File: config.mk
export PLATFORM = asap7
export DESIGN_NAME = keypad_scan_ctrl_flat
export DESIGN_NICKNAME = d
export VERILOG_FILES = /design/src/rtl/keypad_scan_ctrl_if.sv /design/src/rtl/keypad_scan_ctrl.sv /design/src/flat_wrapper.sv
export SDC_FILE = /design/constraint.sdc
export NUM_CORES = 1
export LEC_CHECK = 0
export BUFFER_PORTS_ARGS = -buffer_cell BUFx3_ASAP7_75t_R
export CAP_MARGIN = 5
export CELL_PAD_IN_SITES_DETAIL_PLACEMENT = 1
export CELL_PAD_IN_SITES_GLOBAL_PLACEMENT = 1
export CORE_UTILIZATION = 52
export CORNER = TC
export CTS_BUF_LIST = BUFx8_ASAP7_75t_R
export DETAILED_ROUTE_END_ITERATION = 12
export GPL_ROUTABILITY_DRIVEN = 0
export PLACE_DENSITY = 0.91
export SKIP_CTS_REPAIR_TIMING = 1
export SLEW_MARGIN = 20
export SYNTH_ARGS = -nofsm -noshare
export SYNTH_HDL_FRONTEND = slang
export SYNTH_SLANG_ARGS = --single-unit
File: constraint.sdc
# times in ps, capacitances in fF
create_clock -name clk -period 820 [get_ports clk]
set_input_delay 123 -clock clk [delete_from_list [all_inputs] [get_ports clk]]
set_output_delay 123 -clock clk [all_outputs]
set_load 1 [all_outputs]
File: src/rtl/keypad_scan_ctrl_if.sv
// Keypad matrix lines and key-delivery handshake between the scan controller and its environment.
interface keypad_scan_ctrl_if;
   logic [3:0] fil;
   logic [3:0] col;
   logic [3:0] tecla;
   logic       tipo;
   logic       key_valid;
   logic       key_ack;
   logic       overrun;
   logic [3:0] pulsacion;

   modport master (
      input  fil, key_ack,
      output col, tecla, tipo, key_valid, overrun, pulsacion
   );

   modport slave (
      output fil, key_ack,
      input  col, tecla, tipo, key_valid, overrun, pulsacion
   );
endinterface

File: src/rtl/keypad_scan_ctrl.sv
// Clocked 4x4 keypad scanner: one-hot column strobe, debounced single-key capture,
// (tecla, tipo) decode, valid/ack delivery and a wrap-around press counter.
module keypad_scan_ctrl #(
   parameter int SCAN_DIV = 4,
   parameter int DEBOUNCE = 3
) (
   input  logic               clk,
   input  logic               rst_n,
   keypad_scan_ctrl_if.master bus
);
   localparam int DW = (SCAN_DIV < 2) ? 1 : $clog2(SCAN_DIV);
   localparam int CW = $clog2(DEBOUNCE + 1);
   localparam logic [DW-1:0] DIV_LAST = DW'(SCAN_DIV - 1);
   localparam logic [CW-1:0] DEB_N    = CW'(DEBOUNCE);

   typedef enum logic [1:0] {
      ST_SCAN     = 2'd0,
      ST_DEBOUNCE = 2'd1,
      ST_HELD     = 2'd2
   } state_t;

   state_t        r_state;
   logic [DW-1:0] r_div;
   logic [CW-1:0] r_cnt;
   logic [3:0]    r_cap;
   logic [3:0]    r_col;
   logic [3:0]    r_tecla;
   logic          r_tipo;
   logic          r_key_valid;
   logic          r_overrun;
   logic [3:0]    r_pulsacion;

   logic          w_sample;
   logic          w_onehot;
   logic          w_press;
   logic [CW-1:0] w_cnt_inc;
   logic [4:0]    w_code;

   function automatic logic f_onehot(input logic [3:0] v);
      return (v != 4'd0) && ((v & (v - 4'd1)) == 4'd0);
   endfunction

   function automatic logic [3:0] f_rotate(input logic [3:0] c);
      return {c[0], c[3:1]};
   endfunction

   // Returns {tipo, tecla}; row bit3 is the top row, column bit3 the left column.
   function automatic logic [4:0] f_decode(input logic [3:0] c, input logic [3:0] r);
      logic [4:0] code;
      case ({c, r})
         8'b1000_1000: code = {1'b1, 4'd1};
         8'b1000_0100: code = {1'b1, 4'd4};
         8'b1000_0010: code = {1'b1, 4'd7};
         8'b1000_0001: code = {1'b0, 4'd10};
         8'b0100_1000: code = {1'b1, 4'd2};
         8'b0100_0100: code = {1'b1, 4'd5};
         8'b0100_0010: code = {1'b1, 4'd8};
         8'b0100_0001: code = {1'b1, 4'd0};
         8'b0010_1000: code = {1'b1, 4'd3};
         8'b0010_0100: code = {1'b1, 4'd6};
         8'b0010_0010: code = {1'b1, 4'd9};
         8'b0010_0001: code = {1'b0, 4'd6};
         8'b0001_1000: code = {1'b0, 4'd0};
         8'b0001_0100: code = {1'b0, 4'd1};
         8'b0001_0010: code = {1'b0, 4'd2};
         8'b0001_0001: code = {1'b0, 4'd3};
         default:      code = {1'b0, 4'd0};
      endcase
      return code;
   endfunction

   // Classify the row sample and decide whether this sample point completes a press.
   always_comb begin
      w_sample  = (r_div == DIV_LAST);
      w_onehot  = f_onehot(bus.fil);
      w_cnt_inc = r_cnt + CW'(1);
      w_code    = f_decode(r_col, bus.fil);
      w_press   = 1'b0;
      if (w_sample && (r_state == ST_SCAN)) begin
         w_press = w_onehot && (DEB_N == CW'(1));
      end else if (w_sample && (r_state == ST_DEBOUNCE)) begin
         w_press = (bus.fil == r_cap) && (w_cnt_inc == DEB_N);
      end else begin
         w_press = 1'b0;
      end
   end

   // Scan sequencer, debounce counters and registered key outputs.
   always_ff @(posedge clk or negedge rst_n) begin
      if (!rst_n) begin
         r_state     <= ST_SCAN;
         r_div       <= {DW{1'b0}};
         r_cnt       <= {CW{1'b0}};
         r_cap       <= 4'd0;
         r_col       <= 4'b1000;
         r_tecla     <= 4'd0;
         r_tipo      <= 1'b0;
         r_key_valid <= 1'b0;
         r_overrun   <= 1'b0;
         r_pulsacion <= 4'd0;
      end else begin
         r_div <= w_sample ? {DW{1'b0}} : (r_div + DW'(1));

         if (w_sample) begin
            case (r_state)
               ST_SCAN: begin
                  if (w_onehot) begin
                     r_cap   <= bus.fil;
                     r_cnt   <= CW'(1);
                     r_state <= ST_DEBOUNCE;
                  end else begin
                     r_col <= f_rotate(r_col);
                  end
               end
               ST_DEBOUNCE: begin
                  if (bus.fil == r_cap) begin
                     r_cnt <= w_cnt_inc;
                  end else begin
                     r_state <= ST_SCAN;
                     r_cnt   <= {CW{1'b0}};
                     r_col   <= f_rotate(r_col);
                  end
               end
               ST_HELD: begin
                  // Multi-hot rows still count as the key being held.
                  if (bus.fil != 4'd0) begin
                     r_cnt <= {CW{1'b0}};
                  end else if (w_cnt_inc == DEB_N) begin
                     r_state <= ST_SCAN;
                     r_cnt   <= {CW{1'b0}};
                     r_col   <= f_rotate(r_col);
                  end else begin
                     r_cnt <= w_cnt_inc;
                  end
               end
               default: begin
                  r_state <= ST_SCAN;
                  r_cnt   <= {CW{1'b0}};
               end
            endcase
         end

         // A press overrides the state update above and wins over a same-cycle ack.
         if (w_press) begin
            r_state     <= ST_HELD;
            r_cnt       <= {CW{1'b0}};
            r_tipo      <= w_code[4];
            r_tecla     <= w_code[3:0];
            r_key_valid <= 1'b1;
            r_pulsacion <= r_pulsacion + 4'd1;
            if (r_key_valid && !bus.key_ack) begin
               r_overrun <= 1'b1;
            end
         end else if (r_key_valid && bus.key_ack) begin
            r_key_valid <= 1'b0;
         end
      end
   end

   assign bus.col       = r_col;
   assign bus.tecla     = r_tecla;
   assign bus.tipo      = r_tipo;
   assign bus.key_valid = r_key_valid;
   assign bus.overrun   = r_overrun;
   assign bus.pulsacion = r_pulsacion;
endmodule

File: src/flat_wrapper.sv
// flat-port wrapper written by rule: the top's interface ports become plain ports
module keypad_scan_ctrl_flat 
#(
   parameter int SCAN_DIV = 4,
   parameter int DEBOUNCE = 3
)
  (clk, rst_n, bus_fil, bus_key_ack, bus_col, bus_tecla, bus_tipo, bus_key_valid, bus_overrun, bus_pulsacion);
  keypad_scan_ctrl_if bus_i ();
  input  logic clk;
  input  logic rst_n;
  input wire logic [$bits(bus_i.fil)-1:0] bus_fil;
  input wire logic [$bits(bus_i.key_ack)-1:0] bus_key_ack;
  output wire logic [$bits(bus_i.col)-1:0] bus_col;
  output wire logic [$bits(bus_i.tecla)-1:0] bus_tecla;
  output wire logic [$bits(bus_i.tipo)-1:0] bus_tipo;
  output wire logic [$bits(bus_i.key_valid)-1:0] bus_key_valid;
  output wire logic [$bits(bus_i.overrun)-1:0] bus_overrun;
  output wire logic [$bits(bus_i.pulsacion)-1:0] bus_pulsacion;
  assign bus_i.fil = bus_fil;
  assign bus_i.key_ack = bus_key_ack;
  assign bus_col = bus_i.col;
  assign bus_tecla = bus_i.tecla;
  assign bus_tipo = bus_i.tipo;
  assign bus_key_valid = bus_i.key_valid;
  assign bus_overrun = bus_i.overrun;
  assign bus_pulsacion = bus_i.pulsacion;
  keypad_scan_ctrl #(.SCAN_DIV(SCAN_DIV), .DEBOUNCE(DEBOUNCE)) u_core (.clk(clk), .rst_n(rst_n), .bus(bus_i));
endmodule
==> results of run 1 <==
-- stage by stage --
| step | hold WS [ps] | util |
|---|---|---|
| after global placement | 54.8 | 0.604 |
| final | 56.2 | 0.617 |
| after detailed placement | 56.4 | 0.604 |
| after CTS | 56.0 | 0.617 |
| after floorplan | 53.2 | - |
| after global routing | 59.0 | 0.617 |
-- metal layers --
metal / vias up / GRT usage / part of all wire
M4: 19 / 0.0165 / 0.073
M3: 102 / 0.167 / 0.53
M1: 675 / - / -
M6: 0 / 0 / 0
M2: 997 / 0.179 / 0.37
M5: 0 / 0.0167 / 0.026
M7: - / 0 / 0
-- synthesized netlist by cell type, drive strengths merged (2+ instances only) --
cell type | count | area, um^2
AO22 | 2 | 0.262
XNOR2 | 4 | 0.656
AO21 | 10 | 0.875
NAND2 | 15 | 1.31
BUF | 11 | 1.02
INV | 24 | 1.05
XOR2 | 4 | 0.642
OA21 | 11 | 1.12
DFFASRHQN | 25 | 9.48
OAI21 | 6 | 0.700
AO32 | 4 | 0.467
AOI21 | 3 | 0.350
AND4 | 3 | 0.306
AND2 | 9 | 0.787
NOR2 | 11 | 0.962
OR2 | 3 | 0.262
OR3 | 15 | 1.31
OR4 | 9 | 0.919
OR5 | 2 | 0.233
-- worst max-delay path, stage by stage --
cell and delay [ps]:
BUFx3 28, AO22x1 33, OR4x1 40, OR5x1 103, OR3x1 52, XNOR2x1 14
-- final cells by class --
| class | instances | area, um^2 | area share |
|---|---|---|---|
| Inverter | 24 | 1.05 | 0.0371 |
| Sequential cell | 25 | 9.48 | 0.335 |
| Tie cell | 25 | 1.09 | 0.0386 |
| Clock buffer | 3 | 0.525 | 0.0185 |
| Clock inverter | 1 | 0.0583 | 0.00206 |
| Multi-Input combinational cell | 122 | 12.8 | 0.453 |
| Tap cell | 50 | 1.46 | 0.0515 |
| Timing Repair Buffer | 21 | 1.84 | 0.0649 |
-- state kept, by name (all words and copies together), names as in the netlist --
register	flops
u_core.r_div	2
u_core.bus.overrun	1
u_core.bus.key_valid	1
u_core.r_state	2
u_core.bus.tecla	4
u_core.bus.tipo	1
u_core.r_cap	4
u_core.r_cnt	2
u_core.bus.col	4
u_core.bus.pulsacion	4
-- path summary, 6_finish.rpt --
kind                                                end          startpoint  depth (start not counted)  slack (ps)
worst min register to register       u_core.bus.overrun  u_core.bus.overrun                          1          56
max in group asynchronous             u_core.bus.col[3]               rst_n                          1         696
worst max-delay path            u_core.bus.pulsacion[2]          bus_fil[1]                          6         450
min in group asynchronous       u_core.bus.pulsacion[1]               rst_n                          1          80
worst min-delay path                 u_core.bus.overrun  u_core.bus.overrun                          1          56
worst max register to register  u_core.bus.pulsacion[2]     u_core.r_cap[2]                          5         471
-- power by group through the flow --
| stage | registers (mW) | clock network, mW | logic (mW) |
|---|---|---|---|
| 6_report | 0.0436 | 0.0242 | 0.0332 |
| 5_1_grt | 0.0439 | 0.0254 | 0.0349 |
| 4_1_cts | 0.0436 | 0.0242 | 0.0332 |
| 3_5_place_dp | 0.0443 | 0 | 0.0331 |
| 3_3_place_gp | 0.0439 | 0 | 0.0322 |
| 2_1_floorplan | 0.0433 | 0 | 0.0254 |
-- cells by family (layout without fill, tap and decap cells) --
group | Yosys count | after routing | synth area share
AND/OR/NAND/NOR | 71 | 71 | 0.271
AO/OA/AOI/OAI | 43 | 43 | 0.201
other | 1 | 25 | 0.00179
flip-flops | 25 | 25 | 0.388
buffers and inverters | 35 | 49 | 0.0848
XOR/XNOR | 8 | 8 | 0.0532
==> results.sh, run 1 <==
export IMPL_status="finished, final reports clean"
export IMPL_post_place_cells=267
export IMPL_tightestPinTransition_ps=155
export IMPL_fillCellCount=371
export IMPL_cts_clk_slew_worst_paths_ps=18
export IMPL_switchingPower_mw=0.0352
export IMPL_netlist_area_um2=24.4
export IMPL_num_rows=25
export IMPL_critical_path_class="primary input to flip-flop"
export IMPL_syn_inst=183
export IMPL_fmax_ghz=2.70
export IMPL_start_util=0.531
export IMPL_swShare=0.348
export IMPL_cts_tree="done"
export IMPL_internal_power_mw=0.0658
export IMPL_numCtsBuffers=3
export IMPL_power_leakage_nw=21.4
export IMPL_ioPinCount=22
export IMPL_routedWlPerCell_um=1.73
export IMPL_track_usage=0.0788
export IMPL_die_h_um=8.85
export IMPL_dr_wl_m3_um=246
export IMPL_wl_m4_um=34
export IMPL_final_setup_tns_ps=0
export IMPL_p_comb_frac=0.329
export IMPL_power_density_mw_per_mm2=3570
export IMPL_end_kind="flip-flop"
export IMPL_m2_length_um=174
export IMPL_layout_drive_gt1_share=0.262
export IMPL_vdd_drop_max_uv=1070
export IMPL_setup_violations=0
export IMPL_coreArea_um2=45.9
export IMPL_die_area_um2=78.3
export IMPL_power_mw=0.101
export IMPL_min_period_over_period=0.452
export IMPL_slew_headroom=0.516
export IMPL_worst_path_max_fanout=17
export IMPL_min_period_ps=370
export IMPL_rsz0062_at_grt="false"
export IMPL_yosys_most_used_dff="DFFASRHQNx1"
export IMPL_async_reset_ff_frac=1.00
export IMPL_min_path_type="flip-flop to flip-flop"
export IMPL_viasPerCell=6.62
export IMPL_clk_latency_ps=46
export IMPL_avgSynthCellArea_um2=0.133
export IMPL_crit_path_start_kind="primary input"
export IMPL_grt_pass1_wl_um=798
export IMPL_finalMaxSlewViolations=0
export IMPL_first_global_vias=1712
export IMPL_drtAntennaViolNets=0
export IMPL_nNetsFinal=229
export IMPL_die_w_um=8.85
export IMPL_synth_seq_cells=25
export IMPL_p_clk_frac=0.240
export IMPL_ys_seq_area_frac=0.388
export IMPL_num_vias=1793
export IMPL_syn_to_final_growth_pct=16.0
export IMPL_fin_area_um2=28.3
export IMPL_cp_data_arrival_time_ps=398
export IMPL_ctsLongestPathBuffers=2
export IMPL_cts_sinks=25
export IMPL_drc=0
export IMPL_antennaDiodeCount=0
export IMPL_clockRootBuffer="BUFx8"
export IMPL_worstPathRequired_ps=848
export IMPL_overflow=0
export IMPL_place_ws_ps=398
export IMPL_totalWireLength_um=468
export IMPL_seqPwrFrac=0.431
export IMPL_grt_max_degree=26
export IMPL_skew_ps=2.34
export IMPL_yosysWarnings=1
export IMPL_drt_iter0_drc=60
export IMPL_numPortBuffers=21
export IMPL_drt_first_pass_iters=4
export IMPL_htreeDepth=1
export IMPL_maxCapViolCount=0
export IMPL_layout_common_cells="DFFASRHQNx1 (25), TIEHIx1 (25), INVx1 (24)"
export IMPL_hold_viol=0
export IMPL_place_area_um2=27.7
export IMPL_fin_cells=271
export IMPL_setup_ws_ps=450
export IMPL_dp_hpwl_um=370
export IMPL_synth_cell_types=33
Power figures use the tool's default switching activity.
==> run 2, diff against run 1 <==
- CORE_UTILIZATION: 52 -> 48
- PLACE_DENSITY: 0.91 -> 0.85
- clock period: 820 -> 377 ps (I/O delays scaled with it)
==> results.sh, run 2 (synthesis results as in run 1) <==
export IMPL_holdWs_ps=13.1
export IMPL_die_w_um=9.13
export IMPL_rsz0062_at_grt="false"
export IMPL_grt_max_degree=26
export IMPL_overflow=0
export IMPL_min_period_ps=337
export IMPL_viasPerCell=6.36
export IMPL_numPortBuffers=21
export IMPL_fillCellCount=386
export IMPL_final_setup_tns_ps=0
export IMPL_layout_common_cells="DFFASRHQNx1 (25), TIEHIx1 (25), INVx1 (24), BUFx3 (24)"
export IMPL_drt_iter0_drc=58
export IMPL_power_mw=0.221
export IMPL_crit_path_top_delay_cell="OR5x1"
export IMPL_multi_input_comb_area_um2=12.8
export IMPL_crit_path_start_kind="flip-flop"
export IMPL_syn_to_final_growth_pct=17.4
export IMPL_drtAntennaViolNets=0
export IMPL_clockRootBuffer="BUFx8"
export IMPL_vdd_drop_max_uv=1740
export IMPL_end_kind="flip-flop"
export IMPL_busiest_layer="M3"
export IMPL_slowest_delay_ps=86
export IMPL_setup_violations=0
export IMPL_worst_path_max_fanout=13
export IMPL_coreArea_um2=49.7
export IMPL_maxCapViolCount=0
export IMPL_drt_first_pass_iters=4
export IMPL_num_vias=1755
export IMPL_slew_headroom=0.668
export IMPL_totalWireLength_um=488
export IMPL_endpoint="u_core.bus.tecla[0]"
export IMPL_cp_startpoint="u_core.r_cap[2]"
export IMPL_htreeDepth=1
export IMPL_cp_data_arrival_time_ps=367
export IMPL_tightestPinTransition_ps=106
export IMPL_status="finished, final reports clean"
export IMPL_antennaDiodeCount=0
export IMPL_min_period_over_period=0.894
export IMPL_worst_path_dominant_cell_family="simple AND/OR/NAND/NOR gates"
export IMPL_routedWlPerCell_um=1.77
export IMPL_drc=0
export IMPL_seqCellArea_um2=9.48
export IMPL_num_rows=26
export IMPL_use_m3=0.160
export IMPL_nNetsFinal=232
export IMPL_power_leakage_nw=22.0
export IMPL_finalMaxSlewViolations=0
export IMPL_cts_sinks=25
export IMPL_use_m2=0.157
export IMPL_r2r_end="u_core.bus.tecla[0]"
export IMPL_track_usage=0.0736
export IMPL_ctsLongestPathBuffers=2
export IMPL_cts_clk_slew_worst_paths_ps=18
export IMPL_die_area_um2=83.4
export IMPL_critical_path_cell_count=6
export IMPL_wl_m4_um=34
export IMPL_cts_tree="done"
export IMPL_rrSetupSlack_ps=40
export IMPL_worstReg2RegStart="u_core.r_cap[2]"
export IMPL_start_util=0.491
export IMPL_layout_drive_gt1_share=0.272
export IMPL_numCtsBuffers=3
export IMPL_ioPinCount=22
export IMPL_worstPathRequired_ps=407
export IMPL_hold_viol=0
export IMPL_critical_path_class="flip-flop to flip-flop"
export IMPL_first_global_vias=1735
export IMPL_fmax_ghz=2.97
export IMPL_grt_pass1_wl_um=807
export IMPL_power_density_mw_per_mm2=7710
export IMPL_grtUsagem4=0.0172
export IMPL_clk_latency_ps=46
export IMPL_m2_length_um=175
export IMPL_die_h_um=9.13
export IMPL_r2r_cells=6
export IMPL_dp_hpwl_um=396
export IMPL_dr_wl_m3_um=266
export IMPL_path_cells="AO22x1 > OR4x1 > OR5x1 > BUFx3 > NAND2x1 > OA21x2"
export IMPL_min_path_type="primary input to async pin"
export IMPL_skew_ps=2.39
export IMPL_path_buf_inv=1
run 2: metal layers:
metal	up-vias	part of all wire
M1	680	-
M2	981	0.36
M3	80	0.55
M4	14	0.070
M5	0	0.023
M6	0	0
M7	-	0
run 2: through the flow:
step | util | cells | area, um^2 | worst slack [ps]
floorplan | - | 207 | 25.5 | 87.6
global placement | 0.565 | 272 | 28.1 | 39.3
detailed placement | 0.565 | 272 | 28.1 | 34.0
CTS | 0.577 | 276 | 28.7 | 41.3
global route | 0.577 | 276 | 28.7 | 31.8
finish | 0.577 | 276 | 28.7 | 39.9
run 2: worst min-delay path by stage:
stage / to / cells past startpoint / startpoint
floorplan: u_core.bus.col[3] / 0 / rst_n
global placement: u_core.r_div[0] / 0 / u_core.r_div[0]
detailed placement: u_core.r_div[0] / 0 / u_core.r_div[0]
CTS: u_core.bus.pulsacion[1] / 1 / rst_n
global route: u_core.bus.pulsacion[1] / 1 / rst_n
finish: u_core.bus.overrun / 1 / rst_n
run 2: power by group:
part	switching [mW]	internal, mW	total [mW]
Sequential	0.0137	0.0807	0.0944
Clock	0.0255	0.0285	0.0540
Combinational	0.0380	0.0346	0.0726
run 2: final cells by class:
cell class / count / area share
Multi-Input combinational cell: 122 / 0.447
Sequential cell: 25 / 0.331
Timing Repair Buffer: 24 / 0.0732
Tap cell: 52 / 0.0529
Tie cell: 25 / 0.0381
Inverter: 24 / 0.0366
Clock buffer: 3 / 0.0183
Clock inverter: 1 / 0.00305
run 2: worst register-to-register path: stages, from the launching register on:
cell	delay, ps
DFFASRHQNx1	77
AO22x1	37
OR4x1	41
OR5x1	86
BUFx3	46
NAND2x1	12
OA21x2	23
